[src/rtl/regfile_mp.sv]
// regfile_mp: multi-read, dual-write register file with per-register busy
// (reservation) bits.
//
// Ports:
//   clk          rising-edge clock for all state
//   rst          asynchronous active-high reset
//   we0/waddr0/wdata0, we1/waddr1/wdata1
//                two write ports; port 1 wins on an address collision
//   rsv_en/rsv_addr
//                mark a register busy at the next edge
//   raddr        NUM_RD packed read addresses, port k at [k*ADDR_W +: ADDR_W]
//   rdata        NUM_RD packed read data,      port k at [k*DATA_W +: DATA_W]
//   rbusy        busy flag of each read port's addressed register
//   wr_conflict  registered pulse: both write ports hit the same address
module regfile_mp #(
  parameter int DATA_W  = 8,
  parameter int ADDR_W  = 3,
  parameter int NUM_RD  = 2,
  parameter int R0_ZERO = 0,
  parameter int BYPASS  = 1
) (
  input  logic                     clk,
  input  logic                     rst,
  input  logic                     we0,
  input  logic [ADDR_W-1:0]        waddr0,
  input  logic [DATA_W-1:0]        wdata0,
  input  logic                     we1,
  input  logic [ADDR_W-1:0]        waddr1,
  input  logic [DATA_W-1:0]        wdata1,
  input  logic                     rsv_en,
  input  logic [ADDR_W-1:0]        rsv_addr,
  input  logic [NUM_RD*ADDR_W-1:0] raddr,
  output logic [NUM_RD*DATA_W-1:0] rdata,
  output logic [NUM_RD-1:0]        rbusy,
  output logic                     wr_conflict
);

  localparam int DEPTH = 2 ** ADDR_W;

  logic [DATA_W-1:0] regs_q [DEPTH];
  logic [DATA_W-1:0] regs_d [DEPTH];
  logic [DEPTH-1:0]  busy_q;
  logic [DEPTH-1:0]  busy_d;
  logic              wr_conflict_q;
  logic              wr_conflict_d;

  logic              wr0_ok;
  logic              wr1_ok;
  logic              rsv_ok;
  logic [ADDR_W-1:0] ra;

  // Qualified requests: register 0 is untouchable when hardwired, and
  // nothing may leak through the bypass path while reset is held.
  always_comb begin
    wr0_ok = we0    & ~rst & ~((R0_ZERO != 0) && (waddr0   == '0));
    wr1_ok = we1    & ~rst & ~((R0_ZERO != 0) && (waddr1   == '0));
    rsv_ok = rsv_en & ~rst & ~((R0_ZERO != 0) && (rsv_addr == '0));
  end

  // Ordering gives the priorities: port 1 overrides port 0, and a
  // reservation overrides the busy-clear of a write to the same register.
  always_comb begin
    regs_d = regs_q;
    busy_d = busy_q;
    if (wr0_ok) begin
      regs_d[waddr0] = wdata0;
      busy_d[waddr0] = 1'b0;
    end
    if (wr1_ok) begin
      regs_d[waddr1] = wdata1;
      busy_d[waddr1] = 1'b0;
    end
    if (rsv_ok) begin
      busy_d[rsv_addr] = 1'b1;
    end
    wr_conflict_d = we0 & we1 & (waddr0 == waddr1);
  end

  always_ff @(posedge clk or posedge rst) begin
    if (rst) begin
      regs_q        <= '{default: '0};
      busy_q        <= '0;
      wr_conflict_q <= 1'b0;
    end else begin
      regs_q        <= regs_d;
      busy_q        <= busy_d;
      wr_conflict_q <= wr_conflict_d;
    end
  end

  assign wr_conflict = wr_conflict_q;

  // Combinational read ports with optional same-cycle forwarding.
  always_comb begin
    rdata = '0;
    rbusy = '0;
    ra    = '0;
    for (int unsigned k = 0; k < NUM_RD; k++) begin
      ra = raddr[k*ADDR_W +: ADDR_W];
      rdata[k*DATA_W +: DATA_W] = regs_q[ra];
      rbusy[k]                  = busy_q[ra];
      if (BYPASS != 0) begin
        if (wr0_ok && (waddr0 == ra)) begin
          rdata[k*DATA_W +: DATA_W] = wdata0;
          rbusy[k]                  = 1'b0;
        end
        if (wr1_ok && (waddr1 == ra)) begin
          rdata[k*DATA_W +: DATA_W] = wdata1;
          rbusy[k]                  = 1'b0;
        end
      end
      if ((R0_ZERO != 0) && (ra == '0)) begin
        rdata[k*DATA_W +: DATA_W] = '0;
        rbusy[k]                  = 1'b0;
      end
    end
  end

endmodule
[config.mk]
export PLATFORM = ihp-sg13g2
export DESIGN_NAME = regfile_mp
export DESIGN_NICKNAME = d
export VERILOG_FILES = /design/src/rtl/regfile_mp.sv
export SDC_FILE = /design/constraint.sdc
export NUM_CORES = 1
export LEC_CHECK = 0
export ABC_AREA = 1
export BUFFER_PORTS_ARGS = -buffer_cell sg13g2_buf_2
export CORE_MARGIN = 18
export CORE_UTILIZATION = 30
export CTS_BUF_LIST = sg13g2_buf_16
export DETAILED_ROUTE_END_ITERATION = 10
export PLACE_DENSITY = 0.52
export SETUP_SLACK_MARGIN = 0.2
export SLEW_MARGIN = 10
export SYNTH_ARGS = -nofsm -noshare
export SYNTH_HDL_FRONTEND = slang
export SYNTH_SLANG_ARGS = --single-unit
[constraint.sdc]
create_clock -name clk -period 2.1 [get_ports clk]
set_input_delay 0.21 -clock clk [delete_from_list [all_inputs] [get_ports clk]]
set_output_delay 0.21 -clock clk [all_outputs]
set_load 0.02 [all_outputs]
==> reports/summary.txt, run 1 <==
post-synthesis net count - 889
Die X - 221 µm
Worst slew margin - 0.822
die extent in y - 221 µm
cts hold-fix bufs - 0
postcts setup bufs - 0
Critical Path AT - 1.49 ns
Seq/Total Area, Yosys - 0.347
Highest Clock Rate - 587 MHz
worst hold stages - 3
Vias/cell - 6.54
Worst EP required - 1.89 ns
vias in the first global route - 6172
layout cell share with drive strength beyond 1 - 0.119
Lkg Pwr - 1.41 µW
Syn Inst Count - 853
die area - 49000 µm²
Avg Synthesized Cell Area - 12.1 µm²
yosys warns - 1
TritonCTS clock tree - built
Cell Chain, Critical Path - buf_2 -> buf_1 -> buf_1 -> buf_1 -> a21oi_1 -> o21ai_1 -> nand3_1 -> nand2_1 -> nand2_1 -> nand2_1 -> buf_2
RSZ-0062 raised after global routing - false
flop2flop setup slack - 1.57 ns
nets@finish - 977
post-CTS resize count - 0
Post-route DRC - 0
Crit path depth - 11
max-fanout violation count - 1
total grt overflow - 0
most frequent cells in the layout - nand2_1, inv_1, a21oi_1, nand3_1, o21ai_1
Netlist cell types - 31
CTS buffer count - 17
Worst Reg-to-Reg Cells - 2
Clock Tree Buf Depth - 2
Mapped Area - 10300 µm²
diode count - 0
pin count of the biggest net entering global routing - 17
HP Start - we1
Slew Viols, Final - 0
final setup violating endpoints - 0
critical path's largest stage delay - 0.21 ns
Initial Utilization - 0.307
Clock transition at path regs - 0.02 ns
CP endpoint kind - primary output
crit-path leading delay family - buffers and inverters
Worst Hold Class - in -> reg
initial antenna violation count - 0
critical-path maximum fanout - 8
DRT iter0 DRCs - 502
commonest non-fill, non-tap cell in the layout - nand2_1
placed wire-length estimate - 26.0 mm
Worst R2R Start - regs_q[36]
Core Region - 33500 µm²
final hold violations - 0
# Taps - 0
hold_ws - 0.176 ns
DR vias - 6191
clock latency on the worst-skew pair - 0.22 ns
Synth Register Bits - 73
clock period minus worst slack - 1.70 ns
crit start category - primary input
PwrDens - 441 nW/µm²
H-Tree Depth - 4
GRT Overall Usage - 0.0895
gpl congestion - 0.496
Worst Tran Pin Value - 0.447 ns
violated checks - fanout limit
CTS sink cnt - 73
WL final - 32.1 mm
status - finished with violations
Tcrit/Tclk final - 0.811
Max Cap Viol - 0
synthesis-to-layout area growth - 10.8%
first-pass GRT wire length - 47.2 mm
Final Total Pwr - 5040 µW
number of routed nets with antenna violations - 0
slowest CP cell - buf_1
Crit. Startpoint - raddr[1]
Fin Setup TNS - 0 ns
CP bufs+invs - 5
Clock Skew - 0 ns
IO Port Bufs - 54
drt pass-1 iters - 4
Setup CP Type - in -> out
Worst IR Drop VDD - 8190 µV
I/O pin cnt - 55
root buffer cell - buf_16
row count - 48
WL per Instance - 33.9 µm
==> final cells by class <==
type,instances,area (µm²)
inverters,111,651
clock buffers,17,771
clock inverters,7,38.1
repair buffers,128,1050
fillers,2339,22100
multi-input cells,610,5330
flip-flops and latches,73,3580
==> cell usage after synthesis (all sizes together) <==
| master | instances | area share |
|---|---|---|
| a22oi | 31 | 0.033 |
| nand3 | 100 | 0.088 |
| dfrbpq | 73 | 0.35 |
| nand3b | 1 | 0.0012 |
| nor2b | 11 | 0.010 |
| nor3 | 35 | 0.032 |
| o21ai | 76 | 0.067 |
| and3 | 2 | 0.0025 |
| inv | 111 | 0.063 |
| nand4 | 2 | 0.0021 |
| nand2 | 185 | 0.14 |
| xnor2 | 3 | 0.0042 |
| nand2b | 8 | 0.0076 |
| nor4 | 1 | 0.0011 |
| and2 | 2 | 0.0018 |
| buf | 59 | 0.072 |
| xor2 | 8 | 0.011 |
| nor2 | 45 | 0.033 |
| a21oi | 100 | 0.088 |
==> report_power, final <==
part | total (µW) | switching [µW] | internal (µW)
clock | 1690 | 509 | 1180
combinational | 892 | 568 | 324
sequential | 2460 | 152 | 2310
total | 5040 | 1230 | 3810
==> per-stage QoR <==
stage,utilization,instances,setup WS (ns),area (µm²)
6_report,0.340,946,0.397,11400
5_1_grt,0.340,946,0.266,11400
4_1_cts,0.340,946,0.413,11400
3_5_place_dp,0.316,922,0.413,10600
3_3_place_gp,0.316,922,0.433,10600
2_1_floorplan,-,853,0.869,10300
==> registers in the layout (all words and copies together), names as in the netlist <==
name         count
busy_q           8
regs_q          64
wr_conflict      1
==> routing by layer <==
metal	global-route usage	wire [µm]
Metal5	0	120
Metal4	0.00216	1280
Metal3	0.158	15900
Metal2	0.201	14800
==> worst paths after layout <==
check | end
hold reg to reg | regs_q[56]
hold / removal | wr_conflict
max in group asynchronous | regs_q[44]
setup reg to reg | regs_q[36]
setup / recovery | rdata[5]
min in group asynchronous | regs_q[14]
==> worst min-delay path: stages <==
cell     delay (ns)
buf_2          0.07
nand2_1        0.04
nor4_1         0.04
==> logic make-up (layout without fill, tap and decap cells) <==
family,after synthesis,in the layout,share of synthesized area
flip-flops,73,73,0.347
AO/OA/AOI/OAI,207,207,0.188
buffers and inverters,170,263,0.135
XOR/XNOR,11,11,0.0155
AND/OR/NAND/NOR,392,392,0.314
(Power assumes the default switching activity.)
==> run 2, diff against run 1 <==
==> constraint.sdc (replaced) <==
create_clock -name clk -period 1.7 [get_ports clk]
set_input_delay 0.17 -clock clk [delete_from_list [all_inputs] [get_ports clk]]
set_output_delay 0.17 -clock clk [all_outputs]
set_load 0.02 [all_outputs]
==> reports/summary.txt, run 2 (synthesis results as in run 1) <==
status - finished with violations (unchanged)
violated checks - fanout limit (unchanged)
I/O pin cnt - 55 (unchanged)
WL final - 32.7 mm (was 32.1 mm)
Flop pwr share - 0.488 (about the same)
total grt overflow - 0 (unchanged)
number of routed nets with antenna violations - 0 (unchanged)
Final Total Pwr - 6230 µW (was 5040 µW)
gpl congestion - 0.507 (was 0.496)
slowest CP cell - buf_1 (unchanged)
synthesis-to-layout area growth - 12.2% (was 10.8%)
root buffer cell - buf_16 (unchanged)
clock latency on the worst-skew pair - 0.22 ns (about the same)
Worst slew margin - 0.872 (was 0.822)
die extent in y - 221 µm (unchanged)
Top Metal Used - Metal5 (unchanged)
Initial Utilization - 0.307 (unchanged)
CP endpoint kind - primary output (unchanged)
die area - 49000 µm² (unchanged)
IO Port Bufs - 54 (unchanged)
postcts setup bufs - 0 (unchanged)
hold_ws - 0.135 ns (was 0.176 ns)
most frequent cells in the layout - nand2_1, inv_1, a21oi_1, nand3_1, o21ai_1 (unchanged)
DRT iter0 DRCs - 363 (was 502)
TritonCTS clock tree - built (unchanged)
Highest Clock Rate - 691 MHz
GRT Overall Usage - 0.0904 (was 0.0895)
crit-path leading delay family - buffers and inverters (unchanged)
final setup violating endpoints - 0 (unchanged)
Worst EP required - 1.53 ns (was 1.89 ns)
drt pass-1 iters - 5 (was 4)
WL per Instance - 34.2 µm (was 33.9 µm)
CP bufs+invs - 4 (was 5)
Filler cells - 2306 (was 2339)
setup slack after layout - 0.253 ns (was 0.397 ns)
H-Tree Depth - 4 (unchanged)
initial antenna violation count - 0 (unchanged)
Worst Hold Class - in -> reg (unchanged)
Die X - 221 µm (unchanged)
multi-input logic area - 5330 µm² (about the same)
row count - 48 (unchanged)
Comb pwr share - 0.179 (was 0.177)
Vias/cell - 6.47 (was 6.54)
max-fanout violation count - 1 (unchanged)
switching portion of total power - 0.243 (was 0.244)
CTS sink cnt - 73 (unchanged)
Setup CP Type - in -> out (unchanged)
nets@finish - 988 (was 977)
Int Pwr - 4710 µW (was 3810 µW)
Clock Skew - 0 ns (unchanged)
clock period minus worst slack - 1.45 ns
max reg flops - 64 (unchanged)
RSZ-0062 raised after global routing - true (was false)
Tcrit/Tclk final - 0.851
Clk network pwr share - 0.334 (was 0.335)
Metal2 Routed Length - 14.7 mm (was 14.8 mm)
Critical Path AT - 1.28 ns (was 1.49 ns)
cts hold-fix bufs - 0 (unchanged)
Setup WS pre-CTS - 0.166 ns (was 0.413 ns)
Worst Tran Pin Value - 0.320 ns (was 0.447 ns)
Largest Register - regs_q (unchanged)
pin count of the biggest net entering global routing - 17 (unchanged)
Worst IR Drop VDD - 7790 µV (was 8190 µV)
commonest non-fill, non-tap cell in the layout - nand2_1 (unchanged)
first-pass GRT wire length - 47.7 mm (was 47.2 mm)
Metal3 wire len - 16.4 mm (was 15.9 mm)
diode count - 0 (unchanged)
WL Metal4 - 1.48 mm (was 1.28 mm)
final hold violations - 0 (unchanged)
DR vias - 6194 (was 6191)
Post-route DRC - 0 (unchanged)
placed wire-length estimate - 26.5 mm (was 26.0 mm)
Clock transition at path regs - 0.03 ns (was 0.02 ns)
Slew Viols, Final - 0 (unchanged)
critical-path maximum fanout - 8 (unchanged)
Max Cap Viol - 0 (unchanged)
Core Region - 33500 µm² (unchanged)
crit start category - primary input (unchanged)
Reg area - 3580 µm² (unchanged)
Cell Chain, Critical Path - buf_2 -> inv_2 -> buf_1 -> a21oi_1 -> o21ai_1 -> nand3_1 -> nand2_1 -> nand2_1 -> buf_2 (was buf_2 -> buf_1 -> buf_1 -> buf_1 -> a21oi_1 -> o21ai_1 -> nand3_1 -> nand2_1 -> nand2_1 -> nand2_1 -> buf_2)
# Taps - 0 (unchanged)
vias in the first global route - 6241 (was 6172)
layout cell share with drive strength beyond 1 - 0.134 (was 0.119)
CTS buffer count - 17 (unchanged)
Sw Pwr - 1520 µW (was 1230 µW)
Lkg Pwr - 1.42 µW (was 1.41 µW)
critical path's largest stage delay - 0.20 ns (was 0.21 ns)
Fin Setup TNS - 0 ns (unchanged)
Clock Tree Buf Depth - 2 (unchanged)
PwrDens - 539 nW/µm² (was 441 nW/µm²)
run 2: changes by cell type in the layout (fill, tap and decap cells not counted), sizes merged:
cell and change:
buf +11
run 2: repair_timing:
item	CTS	global route
setup endpoints to repair	0	15
hold endpoints to repair	0	0
gates resized for setup	0	10
run 2: cell type report:
cell class | instances | share of cell area
repair buffers | 139 | 0.103
multi-input cells | 610 | 0.461
clock buffers | 17 | 0.0667
clock inverters | 7 | 0.00330
inverters | 111 | 0.0566
flip-flops and latches | 73 | 0.309
run 2: worst min-delay path: stages:
cell and delay (ns):
buf_2 0.07, nand2_1 0.04, nor4_1 0.04
run 2: stage by stage:
step / util / cell area (µm²) / std cells
2_1_floorplan: - / 10300 / 853
3_3_place_gp: 0.320 / 10700 / 933
3_5_place_dp: 0.320 / 10700 / 933
4_1_cts: 0.344 / 11500 / 957
5_1_grt: 0.345 / 11600 / 957
6_report: 0.345 / 11600 / 957
run 2: final timing paths:
| path | startpoint | slack, ns | cells past startpoint | endpoint |
|---|---|---|---|---|
| worst min register to register | regs_q[47] | 0.31 | 2 | regs_q[47] |
| worst max-delay path | raddr[5] | 0.25 | 9 | rdata[12] |
| worst min-delay path | we0 | 0.13 | 3 | wr_conflict |
| min in group asynchronous | rst | 0.22 | 2 | wr_conflict |
| worst max register to register | regs_q[21] | 1.18 | 2 | regs_q[21] |
| max in group asynchronous | rst | 0.41 | 6 | regs_q[19] |
run 2: per-layer routing:
layer,vias to the layer above,GRT usage
Metal1,3070,-
Metal5,-,0.000931
Metal4,10,0.00360
Metal3,198,0.163
Metal2,2916,0.197
run 2: power groups by stage:
stage                     registers (µW)  clock network [µW]  logic [µW]
after floorplan                     2970                   0         756
after detailed placement            3050                   0        1100
after global placement              3050                   0        1100
final                               3040                2080        1110
after CTS                           3040                2100        1100
after global routing                3070                2170        1240
==> run 3, diff against run 2 <==
--- a/config.mk
+++ b/config.mk
@@ -8,12 +8,13 @@
 export ABC_AREA = 1
 export BUFFER_PORTS_ARGS = -buffer_cell sg13g2_buf_2
 export CORE_MARGIN = 18
-export CORE_UTILIZATION = 30
+export CORE_UTILIZATION = 43
 export CTS_BUF_LIST = sg13g2_buf_16
 export DETAILED_ROUTE_END_ITERATION = 10
-export PLACE_DENSITY = 0.52
+export MAX_ROUTING_LAYER = Metal4
+export PLACE_DENSITY = 0.67
 export SETUP_SLACK_MARGIN = 0.2
-export SLEW_MARGIN = 10
+export SLEW_MARGIN = 20
 export SYNTH_ARGS = -nofsm -noshare
 export SYNTH_HDL_FRONTEND = slang
 export SYNTH_SLANG_ARGS = --single-unit
==> reports/summary.txt, run 3 (synthesis results as in run 1) <==
Core Region - 23300 µm² (was 33500 µm²)
Post-route DRC - 0 (unchanged)
die area - 36400 µm² (was 49000 µm²)
Tcrit/Tclk final - 0.877 (was 0.851)
Slew Viols, Final - 0 (unchanged)
commonest non-fill, non-tap cell in the layout - nand2_1 (unchanged)
CP endpoint kind - primary output (unchanged)
Worst Hold Class - in -> reg (unchanged)
Lkg Pwr - 0.785 µW (was 1.42 µW)
slowest CP cell - buf_1 (unchanged)
# Taps - 0 (unchanged)
clock latency on the worst-skew pair - 0.22 ns (about the same)
PwrDens - 541 nW/µm² (was 539 nW/µm²)
placed wire-length estimate - 23.8 mm (was 26.5 mm)
TritonCTS clock tree - built (unchanged)
Max Cap Viol - 0 (unchanged)
Int Pwr - 4710 µW (about the same)
most frequent cells in the layout - nand2_1, inv_1, a21oi_1, nand3_1, o21ai_1 (unchanged)
Fin Setup TNS - 0 ns (unchanged)
Critical Path AT - 1.32 ns (was 1.28 ns)
Worst R2R Start - regs_q[21] (unchanged)
WL per Instance - 31.4 µm (was 34.2 µm)
FF-to-FF End - regs_q[21] (unchanged)
Initial Utilization - 0.442 (was 0.307)
Crit. Startpoint - raddr[2] (was raddr[5])
switching portion of total power - 0.242 (was 0.243)
WL final - 29.9 mm (was 32.7 mm)
RSZ-0062 raised after global routing - true (unchanged)
synthesis-to-layout area growth - 11.4% (was 12.2%)
DRT iter0 DRCs - 533 (was 363)
Worst IR Drop VDD - 11900 µV (was 7790 µV)
initial antenna violation count - 0 (unchanged)
violated checks - fanout limit (unchanged)
Clk network pwr share - 0.333 (was 0.334)
DR vias - 6294 (was 6194)
max reg flops - 64 (unchanged)
I/O pin cnt - 55 (unchanged)
critical path's largest stage delay - 0.23 ns (was 0.20 ns)
Die X - 191 µm (was 221 µm)
Clock Tree Buf Depth - 2 (unchanged)
gpl congestion - 0.713 (was 0.507)
CTS buffer count - 17 (unchanged)
Worst Reg-to-Reg Cells - 2 (unchanged)
Sw Pwr - 1510 µW (was 1520 µW)
GRT Overall Usage - 0.155 (was 0.0904)
diode count - 0 (unchanged)
CTS sink cnt - 73 (unchanged)
Cell Chain, Critical Path - buf_2 -> buf_1 -> buf_2 -> nor2_1 -> nor2b_1 -> nand2_1 -> nand3_1 -> nand3_1 -> a21oi_1 -> buf_2 (was buf_2 -> inv_2 -> buf_1 -> a21oi_1 -> o21ai_1 -> nand3_1 -> nand2_1 -> nand2_1 -> buf_2)
first-pass GRT wire length - 44.7 mm (was 47.7 mm)
Worst EP required - 1.53 ns (about the same)
Crit path depth - 10 (was 9)
root buffer cell - buf_16 (unchanged)
nets@finish - 983 (was 988)
Worst Tran Pin Value - 0.464 ns (was 0.320 ns)
row count - 40 (was 48)
max-fanout violation count - 1 (unchanged)
die extent in y - 191 µm (was 221 µm)
flop2flop setup slack - 1.16 ns (was 1.18 ns)
clock period minus worst slack - 1.49 ns (was 1.45 ns)
number of routed nets with antenna violations - 0 (unchanged)
Clock Skew - 0 ns (unchanged)
Comb pwr share - 0.176 (was 0.179)
layout cell share with drive strength beyond 1 - 0.126 (was 0.134)
crit-path leading delay family - buffers and inverters (unchanged)
end point of the critical path - rdata[4] (was rdata[12])
final setup violating endpoints - 0 (unchanged)
final hold violations - 0 (unchanged)
Largest Register - regs_q (unchanged)
Vias/cell - 6.61 (was 6.47)
IO Port Bufs - 54 (unchanged)
Flop pwr share - 0.491 (was 0.488)
critical-path maximum fanout - 8 (unchanged)
status - finished with violations (unchanged)
crit-path most repeated cell - buf_2
Worst slew margin - 0.815 (was 0.872)
H-Tree Depth - 4 (unchanged)
Highest Clock Rate - 671 MHz (was 691 MHz)
pin count of the biggest net entering global routing - 17 (unchanged)
worst hold stages - 3 (unchanged)
Clock transition at path regs - 0.02 ns (was 0.03 ns)
crit start category - primary input (unchanged)
Setup CP Type - in -> out (unchanged)
drt pass-1 iters - 5 (unchanged)
vias in the first global route - 6281 (was 6241)
total grt overflow - 0 (unchanged)
hold_ws - 0.145 ns (was 0.135 ns)
CP bufs+invs - 4 (unchanged)
## run 3: changes by cell type in the layout (fill, tap and decap cells not counted), sizes merged
cell  previous run  this run
buf            156       151
## run 3: cell type report
| type | count | area (µm²) |
|---|---|---|
| multi-input cells | 610 | 5330 |
| clock inverters | 7 | 38.1 |
| inverters | 111 | 651 |
| repair buffers | 134 | 1100 |
| fillers | 1462 | 11800 |
| clock buffers | 17 | 771 |
| flip-flops and latches | 73 | 3580 |
## run 3: stage by stage
step                worst slack [ns]  power, µW  instances   util  cell area [µm²]
floorplan                      0.549       3720        853      -            10300
global placement               0.248       4120        928  0.457            10700
detailed placement             0.241       4130        928  0.457            10700
CTS                            0.236       6190        952  0.492            11500
global route                   0.195       6440        952  0.493            11500
finish                         0.209       6210        952  0.493            11500
## run 3: worst register-to-register path, stage by stage, from the launching register on
cell      delay [ns]
dfrbpq_1        0.24
a21oi_1         0.09
a22oi_1         0.09
## run 3: worst min-delay path by stage
stage               start     endpoint
2_1_floorplan         we0  wr_conflict
3_5_place_dp   regs_q[60]   regs_q[60]
6_report              we0  wr_conflict
5_1_grt               we1  wr_conflict
4_1_cts               we0  wr_conflict
3_3_place_gp   regs_q[15]   regs_q[15]
## run 3: what timing repair did
item,CTS,global route
resized for setup,0,5
hold buffers,0,0
setup buffers,0,0
setup endpoints to repair,0,8
## run 3: power by group through the flow
stage                     registers, µW  clock network, µW  logic, µW
after floorplan                    2970                  0        756
after global placement             3060                  0       1060
after detailed placement           3060                  0       1070
after CTS                          3050               2080       1070
after global routing               3080               2160       1210
final                              3050               2070       1090
## run 3: layer usage
metal / global-route usage / wire [µm]
Metal5: - / 0
Metal4: 0.00528 / 1810
Metal3: 0.195 / 14700
Metal2: 0.254 / 13400
